The PDK used here is ASAP7 with modified .lib files: the timing, capacitance and power values were changed, while the .lef, .gds and wire RC files are unchanged. All results below are for the modified .lib, and differ from what the original PDK gives.

--- src/rtl/taxi_fare.sv ---
// Incremental taxi fare meter: charges per-cycle deltas of the distance and
// wait-time counters against base fare, free distance and per-step rates.
module taxi_fare #(
  parameter int unsigned BASE_FARE  = 1300,
  parameter int unsigned FREE_DIST  = 3000,
  parameter int unsigned KM_UNITS   = 1000,
  parameter int unsigned KM_RATE    = 230,
  parameter int unsigned WAIT_UNITS = 30000,
  parameter int unsigned WAIT_RATE  = 100
) (
  input  logic        clk,
  input  logic        rst,
  input  logic        start,
  input  logic        stop,
  input  logic        pause,
  input  logic [31:0] distance,
  input  logic [31:0] wait_time,
  output logic [31:0] money,
  output logic        charging,
  output logic        trip_done
);

  localparam int unsigned W  = 32;
  localparam int unsigned WX = W + 1;

  typedef enum logic [1:0] {
    IDLE = 2'd0,
    RUN  = 2'd1,
    HOLD = 2'd2,
    DONE = 2'd3
  } state_t;

  state_t         state, state_nxt;
  logic [W-1:0]   money_nxt;
  logic [W-1:0]   dist_prev, dist_prev_nxt;
  logic [W-1:0]   wait_prev, wait_prev_nxt;
  logic [W-1:0]   free_left, free_left_nxt;
  logic [W-1:0]   dist_rem, dist_rem_nxt;
  logic [W-1:0]   wait_rem, wait_rem_nxt;

  // Per-cycle delta datapath (modular subtraction absorbs counter wrap)
  logic [W-1:0]   dist_delta, free_used, dist_net, wait_delta;
  logic [WX-1:0]  dist_sum, wait_sum, money_sum;
  logic           dist_step, wait_step;

  always_comb begin
    dist_delta = distance - dist_prev;
    free_used  = (dist_delta < free_left) ? dist_delta : free_left;
    dist_net   = dist_delta - free_used;
    dist_sum   = WX'(dist_rem) + WX'(dist_net);
    dist_step  = (dist_sum >= WX'(KM_UNITS));
    wait_delta = wait_time - wait_prev;
    wait_sum   = WX'(wait_rem) + WX'(wait_delta);
    wait_step  = (wait_sum >= WX'(WAIT_UNITS));
    money_sum  = WX'(money)
               + (dist_step ? WX'(KM_RATE) : WX'(0))
               + (wait_step ? WX'(WAIT_RATE) : WX'(0));
  end

  // Next-state and register updates; precedence stop > start > pause
  always_comb begin
    logic load;
    state_nxt     = state;
    money_nxt     = money;
    dist_prev_nxt = dist_prev;
    wait_prev_nxt = wait_prev;
    free_left_nxt = free_left;
    dist_rem_nxt  = dist_rem;
    wait_rem_nxt  = wait_rem;
    load          = 1'b0;

    case (state)
      IDLE: begin
        money_nxt = '0;
        if (start) load = 1'b1;
      end
      RUN: begin
        if (stop) begin
          state_nxt = DONE;
        end else if (start) begin
          load = 1'b1;
        end else begin
          dist_prev_nxt = distance;
          wait_prev_nxt = wait_time;
          if (pause) begin
            state_nxt = HOLD;
          end else begin
            free_left_nxt = free_left - free_used;
            dist_rem_nxt  = dist_step ? W'(dist_sum - WX'(KM_UNITS)) : W'(dist_sum);
            wait_rem_nxt  = wait_step ? W'(wait_sum - WX'(WAIT_UNITS)) : W'(wait_sum);
            money_nxt     = money_sum[W] ? {W{1'b1}} : W'(money_sum);
          end
        end
      end
      HOLD: begin
        if (stop) begin
          state_nxt = DONE;
        end else if (start) begin
          load = 1'b1;
        end else begin
          dist_prev_nxt = distance;
          wait_prev_nxt = wait_time;
          if (!pause) state_nxt = RUN;
        end
      end
      DONE: begin
        if (start) load = 1'b1;
      end
      default: state_nxt = IDLE;
    endcase

    if (load) begin
      state_nxt     = RUN;
      money_nxt     = W'(BASE_FARE);
      dist_prev_nxt = distance;
      wait_prev_nxt = wait_time;
      free_left_nxt = W'(FREE_DIST);
      dist_rem_nxt  = '0;
      wait_rem_nxt  = '0;
    end
  end

  always_ff @(posedge clk) begin
    if (rst) begin
      state     <= IDLE;
      money     <= '0;
      dist_prev <= '0;
      wait_prev <= '0;
      free_left <= '0;
      dist_rem  <= '0;
      wait_rem  <= '0;
      charging  <= 1'b0;
      trip_done <= 1'b0;
    end else begin
      state     <= state_nxt;
      money     <= money_nxt;
      dist_prev <= dist_prev_nxt;
      wait_prev <= wait_prev_nxt;
      free_left <= free_left_nxt;
      dist_rem  <= dist_rem_nxt;
      wait_rem  <= wait_rem_nxt;
      charging  <= (state_nxt == RUN);
      trip_done <= (state_nxt == DONE);
    end
  end

endmodule

--- config.mk ---
export PLATFORM = asap7
export DESIGN_NAME = taxi_fare
export DESIGN_NICKNAME = d
export VERILOG_FILES = /design/src/rtl/taxi_fare.sv
export SDC_FILE = /design/constraint.sdc
export NUM_CORES = 1
export LEC_CHECK = 0
export ABC_CLOCK_PERIOD_IN_PS = 2270
export BC_NLDM_LIB_FILES = /design/modified/asap7sc7p5t_AO_RVT_FF_nldm_211120.lib /design/modified/asap7sc7p5t_INVBUF_RVT_FF_nldm_220122.lib /design/modified/asap7sc7p5t_OA_RVT_FF_nldm_211120.lib /design/modified/asap7sc7p5t_SIMPLE_RVT_FF_nldm_211120.lib /design/modified/asap7sc7p5t_SEQ_RVT_FF_nldm_220123.lib
export BUFFER_PORTS_ARGS = -buffer_cell BUFx2_ASAP7_75t_R
export CAP_MARGIN = 40
export CORE_MARGIN = 3
export CORE_UTILIZATION = 50
export CORNER = BC
export DETAILED_ROUTE_END_ITERATION = 16
export GPL_TIMING_DRIVEN = 0
export PLACE_DENSITY_LB_ADDON = 0.12
export SYNTH_ARGS = -nofsm -noshare
export SYNTH_HDL_FRONTEND = slang
export SYNTH_SLANG_ARGS = --single-unit
--- constraint.sdc ---
# times in ps, capacitances in fF
create_clock -name clk -period 2270 [get_ports clk]
set_input_delay 113.5 -clock clk [delete_from_list [all_inputs] [get_ports clk]]
set_output_delay 113.5 -clock clk [all_outputs]
set_load 0.5 [all_outputs]
--- asap7_excerpts/config.mk ---
# From asap7/config.mk (excerpt)
# A value set with ?= is a default, which the design's own settings replace.
export DONT_USE_CELLS          = *x1p*_ASAP7* *xp*_ASAP7*
export DONT_USE_CELLS          += SDF* ICG*
export MIN_ROUTING_LAYER       ?= M2
export MIN_CLK_ROUTING_LAYER   ?= M4
export MAX_ROUTING_LAYER       ?= M7
--- asap7_excerpts/tech.lef ---
# From asap7/lef/asap7_tech_1x_201209.lef (excerpt)
LAYER M2
  TYPE ROUTING ;
  DIRECTION HORIZONTAL ;
  WIDTH 0.018 ;
  PITCH 0.045 0.036 ;
END M2
LAYER M3
  TYPE ROUTING ;
  DIRECTION VERTICAL ;
  PITCH 0.036 ;
  WIDTH 0.018 ;
END M3
LAYER M4
  TYPE ROUTING ;
  DIRECTION HORIZONTAL ;
  PITCH 0.048 ;
  WIDTH 0.024 ;
END M4
LAYER M5
  TYPE ROUTING ;
  DIRECTION VERTICAL ;
  PITCH 0.048 ;
  WIDTH 0.024 ;
END M5
LAYER M6
  TYPE ROUTING ;
  DIRECTION HORIZONTAL ;
  PITCH 0.064 ;
  WIDTH 0.032 ;
END M6
LAYER M7
  TYPE ROUTING ;
  DIRECTION VERTICAL ;
  PITCH 0.064 ;
  WIDTH 0.032 ;
  TYPE ROUTING ;
  DIRECTION VERTICAL ;
END M7
# From asap7/lef/asap7sc7p5t_28_R_1x_220121a.lef (excerpt)
SITE asap7sc7p5t
  CLASS CORE ;
  SIZE 0.054 BY 0.270 ;
END asap7sc7p5t
--- asap7_excerpts/setRC.tcl ---
# From asap7/setRC.tcl (excerpt)
# kohm/um and fF/um, for estimates until the routed wires are extracted.
set_layer_rc -layer M2 -resistance 4.62311E-02 -capacitance 1.84542E-01
set_layer_rc -layer M3 -resistance 3.63251E-02 -capacitance 1.53955E-01
set_layer_rc -layer M4 -resistance 2.03083E-02 -capacitance 1.89434E-01
set_layer_rc -layer M5 -resistance 1.93005E-02 -capacitance 1.71593E-01
set_layer_rc -layer M6 -resistance 1.18619E-02 -capacitance 1.76146E-01
set_layer_rc -layer M7 -resistance 1.25311E-02 -capacitance 1.47030E-01
set_wire_rc -signal -resistance 3.23151E-02 -capacitance 1.73323E-01
set_wire_rc -clock -resistance 5.13971E-02 -capacitance 1.44549E-01
--- asap7_excerpts/modified/cells.lib ---
/* modified .lib: these are not the original PDK's values */
/* An excerpt, not the whole library; the values are the modified ones that the flow read. It holds,
   for a selection of cell families, the type with the most total area after synthesis of the first
   run. Some cells of the worst setup path after layout of the first run are included. Delay tables
   are given for some arcs of that path, cut to the rows and columns near its slews and loads. Of an
   arc's conditions, only those that set its delay on the path are kept. Further tables are
   examples, with their first few index points only. Units and nominal conditions, the same in each
   file, are given once. Other cells, attributes and tables are omitted. */
/* /design/modified/asap7sc7p5t_AO_RVT_FF_nldm_211120.lib (modified) */
library (asap7sc7p5t_AO_RVT_FF_nldm_211120) {
  delay_model : table_lookup;
  capacitive_load_unit (1,ff);
  leakage_power_unit : "1pW";
  time_unit : "1ps";
  voltage_unit : "1V";
  input_threshold_pct_fall : 50;
  input_threshold_pct_rise : 50;
  nom_voltage : 0.77;
  output_threshold_pct_fall : 50;
  output_threshold_pct_rise : 50;
  slew_lower_threshold_pct_fall : 10;
  slew_lower_threshold_pct_rise : 10;
  slew_upper_threshold_pct_fall : 90;
  slew_upper_threshold_pct_rise : 90;
  lu_table_template (delay_template_7x7_x1) {
    variable_1 : input_net_transition;
    variable_2 : total_output_net_capacitance;
  }
  power_lut_template (power_template_7x7_x1) {
    variable_1 : input_transition_time;
    variable_2 : total_output_net_capacitance;
  }
  cell (AO21x1_ASAP7_75t_R) {
    area : 0.08748;
    leakage_power () {
      value : 99.2383;
    }
    pin (Y) {
      direction : output;
      function : "(A1 * A2) + (B)";
      internal_power () {
        related_pin : "B";
        when : "(!A1 * !A2)";
        rise_power (power_template_7x7_x1) {
          index_1 ("5, 10, 20");
          index_2 ("0.72, 1.44, 2.88");
          values ( \
            "0.217985, 0.22824, 0.237134", \
            "0.207519, 0.215957, 0.225162", \
            "0.20139, 0.209039, 0.218761" \
          );
        }
      }
    }
    pin (A1) {
      direction : input;
      capacitance : 0.607608;
      rise_capacitance : 0.607608;
      fall_capacitance : 0.599365;
    }
    pin (A2) {
      direction : input;
      capacitance : 0.62149;
      rise_capacitance : 0.62149;
      fall_capacitance : 0.621321;
    }
    pin (B) {
      direction : input;
      capacitance : 0.621774;
      rise_capacitance : 0.614282;
      fall_capacitance : 0.621774;
    }
  }
  cell (AOI21x1_ASAP7_75t_R) {
    area : 0.11664;
    pin (Y) {
      direction : output;
      function : "(!A1 * !B) + (!A2 * !B)";
      timing () {
        related_pin : "A1";
        timing_sense : negative_unate;
        timing_type : combinational;
        cell_rise (delay_template_7x7_x1) {
          index_1 ("10, 20");
          index_2 ("0.72, 1.44, 2.88");
          values ( \
            "9.91419, 12.3847, 17.0915", \
            "11.711, 14.6238, 19.8384" \
          );
        }
      }
    }
    pin (A1) {
      direction : input;
      capacitance : 1.21499;
      rise_capacitance : 1.19881;
      fall_capacitance : 1.21499;
    }
    pin (A2) {
      direction : input;
      capacitance : 1.06797;
      rise_capacitance : 1.06706;
      fall_capacitance : 1.06797;
    }
    pin (B) {
      direction : input;
      capacitance : 1.21679;
      rise_capacitance : 1.21679;
      fall_capacitance : 1.21435;
    }
  }
}
/* /design/modified/asap7sc7p5t_INVBUF_RVT_FF_nldm_220122.lib (modified) */
library (asap7sc7p5t_INVBUF_RVT_FF_nldm_211120) {
  lu_table_template (delay_template_7x7_x1) {
    variable_1 : input_net_transition;
    variable_2 : total_output_net_capacitance;
  }
  cell (BUFx2_ASAP7_75t_R) {
    area : 0.0729;
    leakage_power () {
      value : 121.77;
    }
    pin (Y) {
      direction : output;
      function : "A";
      timing () {
        related_pin : "A";
        timing_sense : positive_unate;
        timing_type : combinational;
        cell_fall (delay_template_7x7_x1) {
          index_1 ("5, 10, 20, 40");
          index_2 ("1.44, 2.88, 5.76, 11.52");
          values ( \
            "24.3791, 28.402, 35.3462, 47.9807", \
            "27.3601, 31.3861, 38.277, 50.9076", \
            "33.0487, 37.0905, 43.9863, 56.5401", \
            "41.7018, 45.9792, 53.1101, 65.8289" \
          );
        }
      }
    }
    pin (A) {
      direction : input;
      capacitance : 0.559731;
      rise_capacitance : 0.559731;
      fall_capacitance : 0.559405;
    }
  }
  cell (INVx1_ASAP7_75t_R) {
    area : 0.04374;
    leakage_power () {
      value : 55.4475;
    }
    pin (Y) {
      direction : output;
      function : "!A";
      timing () {
        related_pin : "A";
        timing_sense : negative_unate;
        timing_type : combinational;
        cell_rise (delay_template_7x7_x1) {
          index_1 ("10, 20, 40");
          index_2 ("1.44, 2.88, 5.76");
          values ( \
            "12.9832, 18.6305, 29.8779", \
            "17.1008, 23.79, 35.0433", \
            "22.7716, 31.7322, 45.3007" \
          );
        }
      }
    }
    pin (A) {
      direction : input;
      capacitance : 0.581159;
      rise_capacitance : 0.581126;
      fall_capacitance : 0.581159;
    }
  }
}
/* /design/modified/asap7sc7p5t_OA_RVT_FF_nldm_211120.lib (modified) */
library (asap7sc7p5t_OA_RVT_FF_nldm_211120) {
  lu_table_template (delay_template_7x7_x1) {
    variable_1 : input_net_transition;
    variable_2 : total_output_net_capacitance;
  }
  cell (OA211x2_ASAP7_75t_R) {
    area : 0.11664;
    leakage_power () {
      value : 95.5869;
    }
    pin (Y) {
      direction : output;
      function : "(A1 * B * C) + (A2 * B * C)";
    }
    pin (A1) {
      direction : input;
      capacitance : 0.459991;
      rise_capacitance : 0.456143;
      fall_capacitance : 0.459991;
    }
    pin (A2) {
      direction : input;
      capacitance : 0.484856;
      rise_capacitance : 0.484557;
      fall_capacitance : 0.484856;
    }
    pin (B) {
      direction : input;
      capacitance : 0.371464;
      rise_capacitance : 0.371464;
      fall_capacitance : 0.365747;
    }
    pin (C) {
      direction : input;
      capacitance : 0.380172;
      rise_capacitance : 0.380172;
      fall_capacitance : 0.373271;
    }
  }
  cell (OA21x2_ASAP7_75t_R) {
    area : 0.10206;
    pin (Y) {
      direction : output;
      function : "(A1 * B) + (A2 * B)";
      timing () {
        related_pin : "A2";
        timing_sense : positive_unate;
        timing_type : combinational;
        cell_fall (delay_template_7x7_x1) {
          index_1 ("10, 20, 40, 80");
          index_2 ("1.44, 2.88, 5.76");
          values ( \
            "34.9299, 39.5788, 47.4478", \
            "40.6597, 45.3312, 53.1822", \
            "49.6186, 54.4847, 62.5258", \
            "62.5512, 67.6587, 75.8176" \
          );
        }
      }
    }
    pin (A1) {
      direction : input;
      capacitance : 0.525603;
      rise_capacitance : 0.518602;
      fall_capacitance : 0.525603;
    }
    pin (A2) {
      direction : input;
      capacitance : 0.551216;
      rise_capacitance : 0.551216;
      fall_capacitance : 0.551158;
    }
    pin (B) {
      direction : input;
      capacitance : 0.540873;
      rise_capacitance : 0.540873;
      fall_capacitance : 0.534864;
    }
  }
}
/* /design/modified/asap7sc7p5t_SIMPLE_RVT_FF_nldm_211120.lib (modified) */
library (asap7sc7p5t_SIMPLE_RVT_FF_nldm_250407) {
  lu_table_template (delay_template_7x7) {
    variable_1 : input_net_transition;
    variable_2 : total_output_net_capacitance;
  }
  power_lut_template (power_template_7x7) {
    variable_1 : input_transition_time;
    variable_2 : total_output_net_capacitance;
  }
  cell (AND2x2_ASAP7_75t_R) {
    area : 0.08748;
    cell_leakage_power : 94.1312;
    leakage_power () {
      value : 94.1312;
    }
    pin (Y) {
      direction : output;
      function : "(A * B)";
      timing () {
        related_pin : "A";
        timing_sense : positive_unate;
        timing_type : combinational;
        cell_rise (delay_template_7x7) {
          index_1 ("5, 10, 20");
          index_2 ("1.44, 2.88, 5.76");
          values ( \
            "14.953, 17.5134, 21.9301", \
            "15.9511, 18.509, 22.9199", \
            "17.7323, 20.3038, 24.7278" \
          );
        }
      }
    }
    pin (A) {
      direction : input;
      capacitance : 0.452422;
      rise_capacitance : 0.452422;
      fall_capacitance : 0.443389;
    }
    pin (B) {
      direction : input;
      capacitance : 0.461609;
      rise_capacitance : 0.460911;
      fall_capacitance : 0.461609;
    }
  }
  cell (MAJx2_ASAP7_75t_R) {
    area : 0.13122;
    cell_leakage_power : 215.784;
    leakage_power () {
      value : 215.784;
    }
    pin (Y) {
      direction : output;
      function : "(A * B) + (A * C) + (B * C)";
      timing () {
        related_pin : "C";
        timing_sense : positive_unate;
        timing_type : combinational;
        when : "(!A * B)";
        cell_fall (delay_template_7x7) {
          index_1 ("20, 40");
          index_2 ("1.44, 2.88, 5.76, 11.52");
          values ( \
            "26.0681, 28.91, 33.6187, 41.836", \
            "30.4809, 33.3985, 38.192, 46.4778" \
          );
        }
      }
    }
    pin (A) {
      direction : input;
      capacitance : 0.567677;
      rise_capacitance : 0.567677;
      fall_capacitance : 0.567413;
    }
    pin (B) {
      direction : input;
      capacitance : 1.0756;
      rise_capacitance : 1.0661;
      fall_capacitance : 1.0756;
    }
    pin (C) {
      direction : input;
      capacitance : 0.926272;
      rise_capacitance : 0.924079;
      fall_capacitance : 0.926272;
    }
  }
  cell (NAND2x1_ASAP7_75t_R) {
    area : 0.08748;
    cell_leakage_power : 102.232;
    leakage_power () {
      value : 102.232;
    }
    pin (Y) {
      direction : output;
      function : "(!A) + (!B)";
      timing () {
        related_pin : "A";
        timing_sense : negative_unate;
        timing_type : combinational;
        cell_rise (delay_template_7x7) {
          index_1 ("5, 10");
          index_2 ("0.72, 1.44, 2.88");
          values ( \
            "10.3141, 12.9771, 18.1536", \
            "12.494, 15.1729, 20.3846" \
          );
        }
      }
    }
    pin (A) {
      direction : input;
      capacitance : 0.830815;
      rise_capacitance : 0.830815;
      fall_capacitance : 0.804889;
    }
    pin (B) {
      direction : input;
      capacitance : 0.832023;
      rise_capacitance : 0.830784;
      fall_capacitance : 0.832023;
    }
  }
  cell (NOR2x1_ASAP7_75t_R) {
    area : 0.08748;
    cell_leakage_power : 67.8919;
    leakage_power () {
      value : 67.8919;
    }
    pin (Y) {
      direction : output;
      function : "(!A * !B)";
      timing () {
        related_pin : "A";
        timing_sense : negative_unate;
        timing_type : combinational;
        cell_rise (delay_template_7x7) {
          index_1 ("5, 10, 20");
          index_2 ("0.72, 1.44");
          values ( \
            "8.71783, 11.145", \
            "10.2837, 12.7884", \
            "12.3011, 15.2874" \
          );
        }
      }
    }
    pin (A) {
      direction : input;
      capacitance : 0.806186;
      rise_capacitance : 0.779035;
      fall_capacitance : 0.806186;
    }
    pin (B) {
      direction : input;
      capacitance : 0.817101;
      rise_capacitance : 0.817101;
      fall_capacitance : 0.81565;
    }
  }
  cell (OR2x2_ASAP7_75t_R) {
    area : 0.08748;
    cell_leakage_power : 87.5752;
    leakage_power () {
      value : 87.5752;
    }
    pin (Y) {
      direction : output;
      function : "(A) + (B)";
    }
    pin (A) {
      direction : input;
      capacitance : 0.43633;
      rise_capacitance : 0.426748;
      fall_capacitance : 0.43633;
    }
    pin (B) {
      direction : input;
      capacitance : 0.434752;
      rise_capacitance : 0.434752;
      fall_capacitance : 0.434318;
    }
  }
  cell (OR3x1_ASAP7_75t_R) {
    area : 0.08748;
    pin (Y) {
      direction : output;
      function : "(A) + (B) + (C)";
      timing () {
        related_pin : "B";
        timing_sense : positive_unate;
        timing_type : combinational;
        cell_fall (delay_template_7x7) {
          index_1 ("40, 80, 160");
          index_2 ("0.72, 1.44");
          values ( \
            "44.1788, 48.6664", \
            "53.4599, 58.1672", \
            "68.6162, 73.6425" \
          );
        }
      }
    }
    pin (A) {
      direction : input;
      capacitance : 0.496808;
      rise_capacitance : 0.496808;
      fall_capacitance : 0.495875;
    }
    pin (B) {
      direction : input;
      capacitance : 0.466022;
      rise_capacitance : 0.45711;
      fall_capacitance : 0.466022;
    }
    pin (C) {
      direction : input;
      capacitance : 0.491164;
      rise_capacitance : 0.481204;
      fall_capacitance : 0.491164;
    }
  }
  cell (XNOR2x2_ASAP7_75t_R) {
    area : 0.16038;
    cell_leakage_power : 135.841;
    leakage_power () {
      value : 135.841;
    }
    pin (Y) {
      direction : output;
      function : "(A * B) + (!A * !B)";
      timing () {
        related_pin : "A";
        timing_sense : non_unate;
        timing_type : combinational;
        cell_rise (delay_template_7x7) {
          index_1 ("5, 10");
          index_2 ("1.44, 2.88, 5.76");
          values ( \
            "20.7353, 23.0027, 27.0735", \
            "21.8907, 24.1635, 28.2302" \
          );
        }
      }
      internal_power () {
        related_pin : "B";
        rise_power (power_template_7x7) {
          index_1 ("5, 10, 20");
          index_2 ("1.44, 2.88");
          values ( \
            "1.55032, 1.57479", \
            "1.53551, 1.55852", \
            "1.52654, 1.55" \
          );
        }
      }
    }
    pin (A) {
      direction : input;
      capacitance : 1.04977;
      rise_capacitance : 1.04356;
      fall_capacitance : 1.04977;
    }
    pin (B) {
      direction : input;
      capacitance : 0.98391;
      rise_capacitance : 0.98391;
      fall_capacitance : 0.89067;
    }
  }
}
/* /design/modified/asap7sc7p5t_SEQ_RVT_FF_nldm_220123.lib (modified) */
library (asap7sc7p5t_SEQ_RVT_FF_nldm_220123) {
  lu_table_template (delay_template_7x7) {
    variable_1 : input_net_transition;
    variable_2 : total_output_net_capacitance;
  }
  power_lut_template (passive_power_template_7x1) {
    variable_1 : input_transition_time;
  }
  cell (DFFHQNx1_ASAP7_75t_R) {
    area : 0.2916;
    leakage_power () {
      value : 197.414;
    }
    pin (QN) {
      direction : output;
      function : "IQN";
      timing () {
        related_pin : "CLK";
        timing_sense : non_unate;
        timing_type : rising_edge;
        cell_fall (delay_template_7x7) {
          index_1 ("20, 40, 80");
          index_2 ("2.88, 5.76");
          values ( \
            "63.6688, 75.9869", \
            "69.1175, 81.4352", \
            "76.3047, 88.6335" \
          );
        }
      }
    }
    pin (CLK) {
      direction : input;
      capacitance : 0.558551;
      rise_capacitance : 0.55367;
      fall_capacitance : 0.558551;
      internal_power () {
        when : "(!D * !QN)";
        fall_power (passive_power_template_7x1) {
          index_1 ("5, 10");
          values ( \
            "1.36498, 1.35397" \
          );
        }
      }
    }
    pin (D) {
      direction : input;
      capacitance : 0.664844;
      rise_capacitance : 0.664844;
      fall_capacitance : 0.662604;
    }
    ff (IQN,IQNN) {
      clocked_on : "CLK";
      next_state : "!D";
    }
  }
}
Results with the modified .lib:
Word-level counts from Yosys, hierarchy flattened
Index checks and enable logic that the tools add are counted.
- input port bits: 69
- logic and storage cells: 89
- output and inout port bits: 34
- register bits after elaboration: 196
- multiplexer cells: 35
- bitwise logic cells: 3
- equal/unequal tests: 14
- order comparisons: 3
- add/subtract/negate cells: 10
- reductions and logical operators: 13
- operators with widths (operator ; count):
    $mux W32 ; 15
    $sub A32 B32 Y32 ; 4
    $add A32 B32 Y33 ; 2
    $pmux W32 S2 ; 1
    $mux W12 ; 5
    $add A32 B8 Y33 ; 1
    $add A33 B7 Y33 ; 1
    $ge A33 B10 Y1 const B ; 1
    $ge A33 B15 Y1 const B ; 1
    $lt A32 B32 Y1 ; 1
    $sub A32 B10 Y32 const B ; 1
    $sub A32 B15 Y32 const B ; 1
    $reduce_and A4 Y1 ; 4
    $mux W2 ; 7
    $mux W11 ; 1
    $ne A3 B3 Y1 const B ; 3
    $mux W8 ; 1
    $mux W7 ; 1
    $eq A2 B2 Y1 const B ; 3
    $ne A2 B1 Y1 const B ; 3
    $ne A2 B2 Y1 const B ; 3
    $reduce_bool A2 Y1 ; 3
    $reduce_or A2 Y1 ; 3
    $eq A2 B1 Y1 const B ; 2
    other kinds (7) ; 10

Depth between registers and ports, before layout
Gate-level depths: netlist of the first run.
- depth after elaboration: 15
- mapped depth: 57
- gate-level depth less buffers: 55

Worst setup path before layout of the first run
Ideal clock, no wire load.
- path type: in2reg
- start: input port distance[0]
- end: register money[24]
- data arrival time: 1928.7 ps
- library setup time: 13.9 ps
- data required time: 2256.1 ps
- buffers on the path: 11
- stages on the path: 50
- path slack: 327.5 ps
- path through: OR2x2 BUFx2 FAx1 INVx1 MAJx2 OA211x2 OA211x2 OA31x2 OA21x2 OA21x2 MAJx2 AO21x2 OA211x2 AOI21x1 BUFx6f BUFx6f BUFx6f BUFx2 (+14 left out) AND4x1 AND3x1 BUFx3 INVx2 BUFx2 FAx1 OR3x1 INVx1 FAx1 OR3x1 MAJx2 AO21x1 AO21x2 AO211x2 OR2x6 OA21x2 OA211x2 BUFx3
- word-level cells in the longest chain between the ends: 14
- RTL lines (element ; RTL line ; text):
    start: declaration ; 16 ; input logic [31:0] distance,
    $sub A32 B32 Y32 * ; 47 ; dist_delta = distance - dist_prev;
    $lt A32 B32 Y1 ; 48 ; free_used = (dist_delta < free_left) ? dist_delta : free_left;
    $mux W32 ; 48 ;
    $sub A32 B32 Y32 * ; 49 ; dist_net = dist_delta - free_used;
    $add A32 B32 Y33 * ; 50 ; dist_sum = WX'(dist_rem) + WX'(dist_net);
    $ge A33 B10 Y1 * ; 51 ; dist_step = (dist_sum >= WX'(KM_UNITS));
    $mux W8 * ; 56 ; + (dist_step ? WX'(KM_RATE) : WX'(0))
    $add A32 B8 Y33 * ; 56 ;
    $add A33 B7 Y33 * ; 57 ; + (wait_step ? WX'(WAIT_RATE) : WX'(0));
    $mux W32 * ; 91 ; money_nxt = money_sum[W] ? {W{1'b1}} : W'(money_sum);
    $mux W32 * ; 85 ; if (pause) begin
    $mux W32 * ; 80 ; end else if (start) begin
    $mux W32 * ; 78 ; if (stop) begin
    $pmux W32 S2 * ; 72 ; case (state)
    end signal: assignment ; 136 ; money <= money_nxt;
    end: declaration ; 18 ; output logic [31:0] money,
Every way passes the cells marked *; elsewhere a longest branch is shown, timed or not. The select of a mux whose other input is x is not followed.
A chain may end at the register's enable or synchronous reset.

Final worst setup path of the first run
- start: register dist_prev[0]
- end: register money[10]
- word-level cells in the longest chain between the ends: 15
- RTL lines (element ; RTL line ; text):
    start: declaration ; 35 ; logic [W-1:0] dist_prev, dist_prev_nxt;
    start signal: assignment ; 137 ; dist_prev <= dist_prev_nxt;
    $sub A32 B32 Y32 * ; 47 ;
    $lt A32 B32 Y1 ; 48 ;
    $mux W32 ; 48 ;
    $sub A32 B32 Y32 * ; 49 ;
    $add A32 B32 Y33 * ; 50 ;
    $ge A33 B10 Y1 * ; 51 ;
    $mux W8 * ; 56 ;
    $add A32 B8 Y33 * ; 56 ;
    $add A33 B7 Y33 * ; 57 ;
    $mux W32 * ; 91 ;
    $mux W32 * ; 85 ;
    $mux W32 * ; 80 ;
    $mux W32 * ; 78 ;
    $pmux W32 S2 * ; 72 ;
    $mux W11 * ; 112 ; if (load) begin
Marked as above.

The excerpt's cells in the synthesized netlist of the first run
- instances and area (cell ; count ; total area (um^2)):
    DFFHQNx1 ; 196 ; 57.154
    XNOR2x2 ; 232 ; 37.208
    AO21x1 ; 245 ; 21.433
    AND2x2 ; 227 ; 19.858
    OA211x2 ; 156 ; 18.196
    NAND2x1 ; 205 ; 17.933
    MAJx2 ; 122 ; 16.009
    OA21x2 ; 135 ; 13.778
    BUFx2 ; 185 ; 13.486
    NOR2x1 ; 113 ; 9.885
    OR2x2 ; 108 ; 9.448
    OR3x1 ; 104 ; 9.098
    INVx1 ; 178 ; 7.786
    AOI21x1 ; 59 ; 6.882
    other types (32) ; 623 ; 84.010
    total ; 2888 ; 342.163

Cell delays on the worst setup path of the routed design of the first run
Extracted parasitics: loads include the wires, and delays are computed at the effective capacitance, not at the whole load.
- path type: reg2reg
- launch clock arrival: 122.5 ps
- arc by arc (cell ; pins ; transitions ; input wire delay (ps) ; slew at the input (ps) ; fanout ; load (fF) ; cell delay (ps)):
    DFFHQNx1 ; CLK -> QN ; rise -> fall ; 0.0 ; 25.5 ; 4 ; 3.50 ; 67.7
    OR2x2 ; B -> Y ; fall -> fall ; 0.2 ; 39.4 ; 1 ; 0.58 ; 40.3
    BUFx2 ; A -> Y ; fall -> fall ; 0.0 ; 11.6 ; 1 ; 1.47 ; 28.3
    FAx1 ; CI -> CON ; fall -> rise ; 0.1 ; 12.9 ; 2 ; 1.75 ; 23.9
    INVx1 ; A -> Y ; rise -> fall ; 0.1 ; 47.1 ; 1 ; 1.04 ; 16.9
    MAJx2 ; C -> Y ; fall -> fall ; 0.1 ; 21.7 ; 4 ; 5.73 ; 32.5
    OA211x2 ; A2 -> Y ; fall -> fall ; 3.1 ; 25.6 ; 4 ; 3.84 ; 61.8
    OA211x2 ; A1 -> Y ; fall -> fall ; 0.7 ; 33.7 ; 3 ; 3.35 ; 60.6
    OA31x2 ; A3 -> Y ; fall -> fall ; 1.0 ; 31.3 ; 4 ; 3.60 ; 50.2
    OA21x2 ; A2 -> Y ; fall -> fall ; 0.3 ; 29.6 ; 3 ; 1.76 ; 46.0
    OA21x2 ; A1 -> Y ; fall -> fall ; 0.1 ; 18.0 ; 3 ; 2.93 ; 42.4
    MAJx2 ; C -> Y ; fall -> fall ; 0.6 ; 23.7 ; 2 ; 2.06 ; 28.0
    (+27 left out) ; - ; - ; - ; - ; - ; - ; -
    OR3x1 ; B -> Y ; fall -> fall ; 0.1 ; 45.6 ; 1 ; 0.64 ; 45.0
    INVx1 ; A -> Y ; fall -> rise ; 0.0 ; 15.0 ; 2 ; 2.10 ; 17.8
    FAx1 ; CI -> CON ; rise -> fall ; 0.2 ; 24.2 ; 3 ; 2.23 ; 25.7
    OR3x1 ; C -> Y ; fall -> fall ; 0.2 ; 37.8 ; 3 ; 3.21 ; 55.0
    MAJx2 ; C -> Y ; fall -> fall ; 0.5 ; 37.7 ; 5 ; 4.66 ; 35.5
    AO21x1 ; B -> Y ; fall -> fall ; 0.8 ; 21.5 ; 1 ; 0.80 ; 22.9
    AO21x2 ; A1 -> Y ; fall -> fall ; 0.1 ; 10.4 ; 5 ; 4.53 ; 29.1
    AO211x2 ; A2 -> Y ; fall -> fall ; 0.7 ; 21.2 ; 10 ; 8.82 ; 36.5
    OR2x2 ; A -> Y ; fall -> fall ; 2.3 ; 35.9 ; 6 ; 5.02 ; 47.8
    BUFx2 ; A -> Y ; fall -> fall ; 1.3 ; 31.3 ; 10 ; 9.23 ; 56.0
    AO21x1 ; A1 -> Y ; fall -> fall ; 1.1 ; 50.5 ; 1 ; 1.50 ; 33.0
    AOI21x1 ; A1 -> Y ; fall -> rise ; 0.2 ; 15.1 ; 1 ; 0.82 ; 11.2
- data arrival time: 2293.6 ps
- data required time: 2371.6 ps
- path slack: 78.0 ps

Results with the modified .lib:
==> results of run 1 <==
[logic make-up after synthesis]
family,share of synthesized area [%]
AO/OA/AOI/OAI,27.92
XOR/XNOR,15.28
flip-flops,16.70
AND/OR/NAND/NOR,27.44
adder cells (fa/ha/maj),5.753
buffers and inverters,6.907
[cells in the mapped netlist, types with 106 or more instances]
| library cell | number |
|---|---|
| AO21x1 | 245 |
| XNOR2x2 | 232 |
| AND2x2 | 227 |
| NAND2x1 | 205 |
| DFFHQNx1 | 196 |
| BUFx2 | 185 |
| INVx1 | 178 |
| OA211x2 | 156 |
| OA21x2 | 135 |
| MAJx2 | 122 |
| NOR2x1 | 113 |
| OR2x2 | 108 |
| AND3x1 | 106 |
[area by class of cell]
type	instances	area (µm²)	area share [%]
well taps	238	6.940	1.900
repair buffers	99	7.217	1.976
inverters	179	7.844	2.147
clock inverters	14	3.601	0.9858
multi-input cells	2308	261.4	71.55
clock buffers	18	5.380	1.473
plain buffers	205	15.79	4.322
flip-flops and latches	196	57.15	15.65
[tightest hold or removal path, delay by kind of cell]
family	cells	cell delay, ps
AND/OR/NAND/NOR	1	8
buffers and inverters	1	24
AO/OA/AOI/OAI	1	20
[routing by layer]
metal	global-route usage [%]	vias to the layer above
M7	0	-
M6	0	2
M5	2.106	2
M4	2.401	186
M3	21.23	1640
M2	22.09	15250
M1	-	10330
[stage by stage]
step                      hold slack [ps]  instance area [µm²]  total power [mW]
after floorplan                     52.07                342.2             1.019
after global placement              56.87                356.3             1.090
after detailed placement            57.89                356.3             1.095
after CTS                           20.29                365.3             1.284
after global routing                23.54                365.3             1.318
final                               26.94                365.3             1.288
[sequential cells by signal, indices dropped and copies added (netlist names), 2 cells and up]
register   cells
dist_prev     32
dist_rem      32
free_left     32
money         32
state          2
wait_prev     32
wait_rem      32
[power by group through the flow]
stage	registers [mW]	clock network [mW]	logic, mW
floorplan	0.279	0	0.740
global placement	0.280	0	0.810
detailed placement	0.280	0	0.815
CTS	0.271	0.195	0.818
global route	0.271	0.200	0.847
finish	0.271	0.193	0.824
[cells in the final DEF (no fill, tap or decap), types with 10 or more instances in the layout]
cell type  instances
OA22x2            11
DFFHQNx1         196
AOI211x1          20
INVx1            178
FAx1              18
AO211x2           14
NAND2x1          205
OR4x1             55
OA31x2            22
XNOR2x2          232
OR2x2            108
AOI21x1           59
AO21x1           245
OA211x2          156
AND2x2           227
NOR2x1           113
BUFx3             10
AO221x1           32
AND4x1            49
OA21x2           135
BUFx2            285
OR3x1            104
OR5x1             11
NAND3x1           16
AO32x1            16
MAJx2            122
XOR2x2            94
AO22x1            19
OAI21x1           51
BUFx16f           16
NOR3x1            19
AND3x1           106
[how the worst max path moves through the flow]
| stage | endpoint | slack (ps) |
|---|---|---|
| after CTS | money[13] | 108 |
| after floorplan | money[24] | 327 |
| after global placement | money[24] | 55 |
| after global routing | money[15] | 34 |
| final | money[10] | 78 |
| after detailed placement | money[24] | 53 |
==> impl_metrics.yaml, run 1 <==
cts:
  clockBufferDepth: 2
  cts_resized: 0
  worstSkewPairLatency_ps: 125
  cts_buffer_count: 17
  post_cts_repair_timing_setup_buffer_count: 0
  clock_transition_at_the_registers_of_the_reported_paths_ps: 26
  tritoncts_clock_tree: "done"
  cts_root_buf: "BUFx8"
  ctsHoldBuffers: 0
  cts.sinks: 196
  htree_num_levels: 4
sta:
  setup_viol_count_final: 0
  timing.slew.headroom_pct: 58.44
  fmaxAchievable_mhz: 456.2
  finalWorstSetupSlack_ps: 77.97
  number_of_failing_hold_endpoints_at_the_final_stage: 0
  post_route_setup_tns_ps: 0
  grt_setup_unrepaired: "no"
  max_slew.worst_pin.slew_ps: 133.0
  timing_max_transition_violations_final: 0
  final_period_minus_worst_setup_slack_ps: 2192
  final.setup_skew_ps: 12.94
  period_share_pct: 96.57
worst_setup_path:
  worst_setup_path_start_kind: "flop"
  crit_start: "dist_prev[0]"
  cp_max_fo: 12
  r2r-end: "money[10]"
  crit_path_top_delay_cell: "OA31x2"
  max_stage_delay_ps: 73
  rr_startpoint: "dist_prev[0]"
  worst_path_dominant_cell_family: "compound AO/OA/AOI/OAI gates"
  path_common_cell: "BUFx2"
  timing.setup.critical_path_class: "flop to flop"
  timing.critical_path.arrival_ps: 2294
  worstPathBufferInverterCount: 14
  path_length_in_cells_of_the_critical_path: 50
  critical_path_required_time_ps: 2372
  critical_path.endpoint_type: "flop"
  r2r.worst_path.cells: 50
  reg2reg_setup_slack_ps: 78
synthesis:
  syn_area_per_cell_um2: 0.1185
  synth.distinct_cells: 46
  cell_type_contributing_the_most_total_cell_area_after_synthesis: "DFFHQNx1"
  synthesis.instances: 2888
  synthesis.area_um2: 342.2
  synth.area.top_cells: "DFFHQNx1 (17%), XNOR2x2 (11%), AO21x1 (6.3%)"
  synth_async_sr_flop_share_pct: 0
  dominantRegCellSynth: "DFFHQNx1"
  synth_top_cell_area_share_pct: 16.70
  synthesis.nets: 2975
  synth-seq-cells: 196
  ys_seq_area_share_pct: 16.70
  yosys_warnings: 1
floorplan:
  top_level_ports: 103
  die-height_um: 32.16
  die_area_mm2: 0.001034
  die_width_um: 32.16
  floorplan.rows: 95
  fp.coreArea_um2: 669.0
  initial_core_utilization_pct: 51.15
final_layout:
  finish.cell_count_without_fillers: 3257
  syn2layout_area_growth_pct: 6.763
  diodes: 0
  final_net_count: 3093
  num-fill-cells: 3732
  drive_gt1_share_pct: 48.99
  layout.core_utilization_pct: 54.60
drt:
  m3_wirelength_um: 4501
  routedLengthm2_um: 3304
  number_of_search_and_repair_iterations_in_the_first_detailed_routing_pass: 4
  remaining_drc_errors: 0
  ant_nets: 0
  route.detailed.wl_per_inst_um: 2.730
  dr_total_vias: 27410
  routed_wirelength_um: 8892
  m4RoutedLength_um: 834
  dr.max_layer_used: "M7"
  vias_per_cell: 8.417
  drt_iter0_markers: 607
flow_run:
  max-cap-violations: 0
power:
  power.switching_fraction_pct: 31.59
  proportion_of_power_drawn_by_combinational_gates_pct: 64.0
  vdd.ir_drop.worst_mv: 1.348
  p_clk_share_pct: 15.0
  leakage_power_nw: 299.3
  cellInternalPower_uw: 880.8
  share_seq_of_total_power_pct: 21.0
  power.net_switching_uw: 406.9
  power_density_over_cell_area_mw_per_mm2: 3526
place:
  place.detailed.instances: 3225
  place_ws_ps: 53.37
  hpwlAfterDp_um: 7072
  place_congestion: 0.6334
  port_buffers: 99
min_path:
  hold_start: "rst"
  hold_class: "primary input to flop"
  worstHoldEndpoint: "state[1]"
  timing.hold.worst_path_depth: 3
global_route:
  first_global_vias: 24220
  grt_first_pass_wirelength_um: 13230
  maximum_number_of_pins_on_one_net_before_global_route_repair: 21
  grt_overflow: 0
  globalRouteTotalUtil_pct: 9.943
run_status:
  status: "finished clean"
(Power assumes the default switching activity.)
==> run 2: changes to the inputs <==
- MAX_ROUTING_LAYER: default -> M5
Results with the modified .lib:
==> run 2 against run 1 <==
Net effect: critical endpoint is now money[11]; hold slack lost 1.3 ps; clock power about the same; sequential cell count unchanged; fmax is 0.11% higher; routed wire length hardly changed; worst setup slack better by 2.4 ps; sequential power about the same; critical path type unchanged; combinational power is essentially flat; via count decreased by 0.81%; cell count unchanged; highest routed layer is now M5; die area did not move; sequential share of layout area did not move.
==> impl_metrics.yaml, run 2 (same netlist as run 1, synthesis figures left out) <==
worst_setup_path:
  crit_path_top_delay_cell: "OA31x2"
  reg2reg_setup_slack_ps: 80
  path_common_cell: "BUFx2"
  r2r.worst_path.cells: 50
  critical_path_required_time_ps: 2372
  rr_startpoint: "dist_prev[0]"
  timing.critical_path.arrival_ps: 2292
  timing.setup.critical_path_class: "flop to flop"
  r2r-end: "money[11]"
  critical_path.endpoint_type: "flop"
  worst_setup_path_start_kind: "flop"
  cp_max_fo: 12
  max_stage_delay_ps: 74
floorplan:
  initial_core_utilization_pct: 51.15
  top_level_ports: 103
  die_width_um: 32.16
  fp.coreArea_um2: 669.0
  die-height_um: 32.16
  die_area_mm2: 0.001034
  floorplan.rows: 95
cts:
  htree_num_levels: 4
  cts_resized: 0
  tritoncts_clock_tree: "done"
  cts_buffer_count: 17
  cts.sinks: 196
  clock_transition_at_the_registers_of_the_reported_paths_ps: 26
  clockBufferDepth: 2
  ctsHoldBuffers: 0
  worstSkewPairLatency_ps: 124
  post_cts_repair_timing_setup_buffer_count: 0
  cts_root_buf: "BUFx8"
min_path:
  hold_start: "rst"
  timing.hold.worst_path_depth: 3
  hold_class: "primary input to flop"
  worstHoldEndpoint: "state[1]"
sta:
  timing_max_transition_violations_final: 0
  number_of_failing_hold_endpoints_at_the_final_stage: 0
  post_route_setup_tns_ps: 0
  final.setup_skew_ps: 12.21
  period_share_pct: 96.46
  setup_viol_count_final: 0
  max_slew.worst_pin.slew_ps: 128.7
  fmaxAchievable_mhz: 456.7
  worst_hold_slack_ps: 25.64
  final_period_minus_worst_setup_slack_ps: 2190
  grt_setup_unrepaired: "no"
  timing.slew.headroom_pct: 59.79
final_layout:
  finalInstanceArea_um2: 365.3
  final_net_count: 3093
  layout.cells.most_common: "BUFx2"
  diodes: 0
  drive_gt1_share_pct: 48.99
  syn2layout_area_growth_pct: 6.763
  layout.core_utilization_pct: 54.60
  layout.cells.most_common_list: "BUFx2 (285), AO21x1 (245), XNOR2x2 (232)"
global_route:
  maximum_number_of_pins_on_one_net_before_global_route_repair: 21
  globalRouteTotalUtil_pct: 12.93
  grt_first_pass_wirelength_um: 13240
  first_global_vias: 24150
  grt_overflow: 0
flow_run:
  max-cap-violations: 0
drt:
  number_of_search_and_repair_iterations_in_the_first_detailed_routing_pass: 4
  dr_total_vias: 27190
  remaining_drc_errors: 0
  routed_wirelength_um: 8895
  ant_nets: 0
  drt_iter0_markers: 549
  vias_per_cell: 8.348
  route.detailed.wl_per_inst_um: 2.731
power:
  vdd.ir_drop.worst_mv: 1.348
  power_density_over_cell_area_mw_per_mm2: 3526
  leakage_power_nw: 299.3
place:
  place_congestion: 0.7052
  detailed_place.area_um2: 356.3
  port_buffers: 99
  hpwlAfterDp_um: 7072
run_status:
  status: "finished clean"
-- run 2: cell counts in the layout (fill, tap and decap cells not counted) --
Identical to the previous run, type by type.
-- run 2: power by group --
| group | internal (mW) | total, mW | leakage [nW] | switching [mW] |
|---|---|---|---|---|
| registers | 0.261 | 0.271 | 41.8 | 0.00932 |
| clock network | 0.122 | 0.194 | 11.0 | 0.0720 |
| logic | 0.498 | 0.824 | 246 | 0.326 |
| total | 0.881 | 1.29 | 299 | 0.407 |
-- run 2: worst max-delay path, delay by kind of cell (launching register included) --
| family | cells | cell delay (ps) |
|---|---|---|
| compound gates | 21 | 897 |
| xor+xnor | 1 | 26 |
| fa+ha+maj | 7 | 255 |
| buf+inv | 14 | 609 |
| flops | 1 | 68 |
| simple gates | 7 | 279 |
-- run 2: layer usage --
| metal | vias to the layer above | wire, µm | GRT usage, % |
|---|---|---|---|
| M7 | - | 0 | - |
| M6 | 0 | 0 | - |
| M4 | 195 | 787 | 2.567 |
| M1 | 10330 | - | - |
| M2 | 15220 | 3350 | 21.91 |
| M5 | 0 | 259 | 2.170 |
| M3 | 1439 | 4498 | 21.20 |
-- run 2: final cells by class --
cell class / count / area (µm²)
Fill cell: 3732 / 303.7
Multi-Input combinational cell: 2308 / 261.4
Sequential cell: 196 / 57.15
Buffer: 205 / 15.79
Inverter: 179 / 7.844
Timing Repair Buffer: 99 / 7.217
Tap cell: 238 / 6.940
Clock buffer: 18 / 5.380
Clock inverter: 14 / 3.601
-- run 2: per-stage QoR --
step                      instances  power, mW  setup slack, ps
after global placement         3225      1.090            54.78
after CTS                      3257      1.284            107.4
after global routing           3257      1.318            34.25
final                          3257      1.288            80.40
after detailed placement       3225      1.095            52.95
after floorplan                2888      1.019            327.5
-- run 2: worst max-delay path by stage --
stage / from / endpoint / slack (ps) / cells after the start
floorplan: distance[0] / money[24] / 327 / 50
global placement: distance[0] / money[24] / 55 / 51
detailed placement: distance[0] / money[24] / 53 / 51
CTS: dist_prev[0] / money[13] / 107 / 50
global route: dist_prev[0] / money[10] / 34 / 50
finish: dist_prev[0] / money[11] / 80 / 50
==> run 3: changes to the inputs <==
- ABC_AREA: default -> 1
Results with the modified .lib:
==> run 3 against run 2 <==
Net effect: fmax rose by 44%; sequential power down 2%; synthesized cell count is 6.6% higher; critical path type unchanged.
==> impl_metrics.yaml, run 3 <==
run_status:
  status: "finished clean"
min_path:
  hold_start: "distance[31]"
  hold_class: "primary input to flop"
  timing.hold.worst_path_depth: 3
global_route:
  grt_overflow: 0
  maximum_number_of_pins_on_one_net_before_global_route_repair: 20
  first_global_vias: 22500
  globalRouteTotalUtil_pct: 10.95
  grt_first_pass_wirelength_um: 11370
worst_setup_path:
  critical_path.endpoint_type: "flop"
  crit_path_top_delay_cell: "FAx1"
  r2r.worst_path.cells: 49
  worst_setup_path_start_kind: "flop"
  rr_startpoint: "wait_prev[0]"
  path_common_cell: "FAx1"
  crit_start: "wait_prev[0]"
  cp_max_fo: 10
  max_stage_delay_ps: 74
  timing.setup.critical_path_class: "flop to flop"
  critical_path_required_time_ps: 2370
  timing.critical_path.arrival_ps: 1621
floorplan:
  floorplan.rows: 95
  initial_core_utilization_pct: 50.86
  die-height_um: 32.06
  top_level_ports: 103
  die_area_mm2: 0.001028
  fp.coreArea_um2: 667.6
  die_width_um: 32.06
sta:
  final_period_minus_worst_setup_slack_ps: 1521
  fmaxAchievable_mhz: 657.3
  number_of_failing_hold_endpoints_at_the_final_stage: 0
  timing_max_transition_violations_final: 0
  period_share_pct: 67.02
  grt_setup_unrepaired: "no"
  post_route_setup_tns_ps: 0
  max_slew.worst_pin.slew_ps: 139.5
  setup_viol_count_final: 0
  final.setup_skew_ps: 34.45
  timing.slew.headroom_pct: 56.42
synthesis:
  synth_top_cell_area_share_pct: 16.83
  synth_async_sr_flop_share_pct: 0
  synthesis.instances: 3079
  yosysMostFrequentCell: "NOR2x1"
  synth.distinct_cells: 42
  synth.area.top_cells: "DFFHQNx1 (17%), NOR2x1 (15%), XOR2x2 (12%)"
  synth-seq-cells: 196
  cell_type_contributing_the_most_total_cell_area_after_synthesis: "DFFHQNx1"
  synthesis.area_um2: 339.6
  synthesis.nets: 3166
  yosys_warnings: 1
  ys_seq_area_share_pct: 16.83
  commonest_cells_in_the_synthesized_netlist: "NOR2x1 (577), INVx1 (366), NAND2x1 (318), AND2x2 (269), AO21x1 (262)"
  syn_area_per_cell_um2: 0.1103
  dominantRegCellSynth: "DFFHQNx1"
place:
  hpwlAfterDp_um: 6150
  place_congestion: 0.6224
  port_buffers: 101
cts:
  cts_buffer_count: 17
  clock_transition_at_the_registers_of_the_reported_paths_ps: 28
  htree_num_levels: 4
  ctsHoldBuffers: 0
  post_cts_repair_timing_setup_buffer_count: 0
  cts_root_buf: "BUFx8"
  tritoncts_clock_tree: "done"
  cts.sinks: 196
  clockBufferDepth: 2
  worstSkewPairLatency_ps: 142
  cts_resized: 0
drt:
  routed_wirelength_um: 7295
  dr_total_vias: 24140
  number_of_search_and_repair_iterations_in_the_first_detailed_routing_pass: 4
  remaining_drc_errors: 0
  routedLengthm2_um: 3076
  ant_nets: 0
  m3_wirelength_um: 3513
  vias_per_cell: 6.997
  drt_iter0_markers: 328
  route.detailed.wl_per_inst_um: 2.114
  m4RoutedLength_um: 524
final_layout:
  diodes: 0
  syn2layout_area_growth_pct: 6.673
  layout.cells.most_common: "NOR2x1"
  layout.cells.most_common_list: "NOR2x1 (577), INVx1 (366), NAND2x1 (318)"
  layout.core_utilization_pct: 54.26
  final_net_count: 3286
  num-fill-cells: 3802
  drive_gt1_share_pct: 32.97
power:
  leakage_power_nw: 306.4
  post-layout-total-power_mw: 1.280
  vdd.ir_drop.worst_mv: 1.405
  power_density_over_cell_area_mw_per_mm2: 3534
flow_run:
  max-cap-violations: 0
## run 3: cell count changes after synthesis, sizes merged, moves of 47 or more
cell   change
AND3      -47
AOI21    +155
BUF      -115
INV      +198
MAJ       -88
NAND2    +134
NOR2     +497
OA211    -138
OR2      -102
OR3      -104
OR4       -51
XNOR2    -153
XOR2     +166
## run 3: per-layer routing
layer / part of all wire, % / global-route usage [%] / vias to the layer above
M6: 0 / - / 0
M5: 2.5 / 1.753 / 0
M3: 48 / 17.13 / 831
M7: 0 / - / -
M4: 7.2 / 1.875 / 95
M1: - / - / 9942
M2: 42 / 19.89 / 13270
## run 3: per-stage QoR
step                setup slack [ps]  instances  cell area, µm²  hold WS, ps
detailed placement             706.6       3418           353.9        59.49
finish                         748.5       3450           362.2        8.233
global placement               713.8       3418           353.9        59.49
floorplan                      847.7       3079           339.6        56.36
CTS                            769.1       3450           362.2        12.88
global route                   696.0       3450           362.2        1.310
## run 3: cells by family after synthesis
kind of cell	count (synthesis)	share of synthesized area (%)
fa+ha+maj	52	2.396
xor+xnor	339	16.02
simple gates	1345	36.45
buf+inv	467	7.042
flops	196	16.83
compound gates	680	21.26
## run 3: worst max-delay path: cells and delay by family (launching register included)
kind                       cells  cell delay [ps]
and+or+nand+nor               17              364
xor gates and xnor gates       1               24
DFF                            1               66
AOI/OAI and AO/OA             15              449
buffers and inverters          4              121
adders and majority gates     12              450
## run 3: where the power goes
part           switching (mW)  internal (mW)  total (mW)
combinational           0.363          0.461       0.825
clock                  0.0681          0.123       0.191
sequential            0.00625          0.258       0.265
total                   0.437          0.842        1.28
## run 3: path summary, 6_finish.rpt
kind	to	slack, ps
max	money[13]	749
min	dist_prev[31]	8
max reg2reg	money[13]	749
min reg2reg	dist_rem[16]	61
## run 3: area by class of cell
type                            instances  area, µm²  share of cell area, %
Sequential cell                       196      57.15                  15.78
Clock buffer                           17      5.307                  1.465
Multi-Input combinational cell       2416      258.5                  71.37
Tap cell                              238      6.940                  1.916
Clock inverter                         15      3.047                 0.8412
Timing Repair Buffer                  101      7.363                  2.033
Inverter                              377      16.68                  4.605
Buffer                                 90      7.232                  1.996
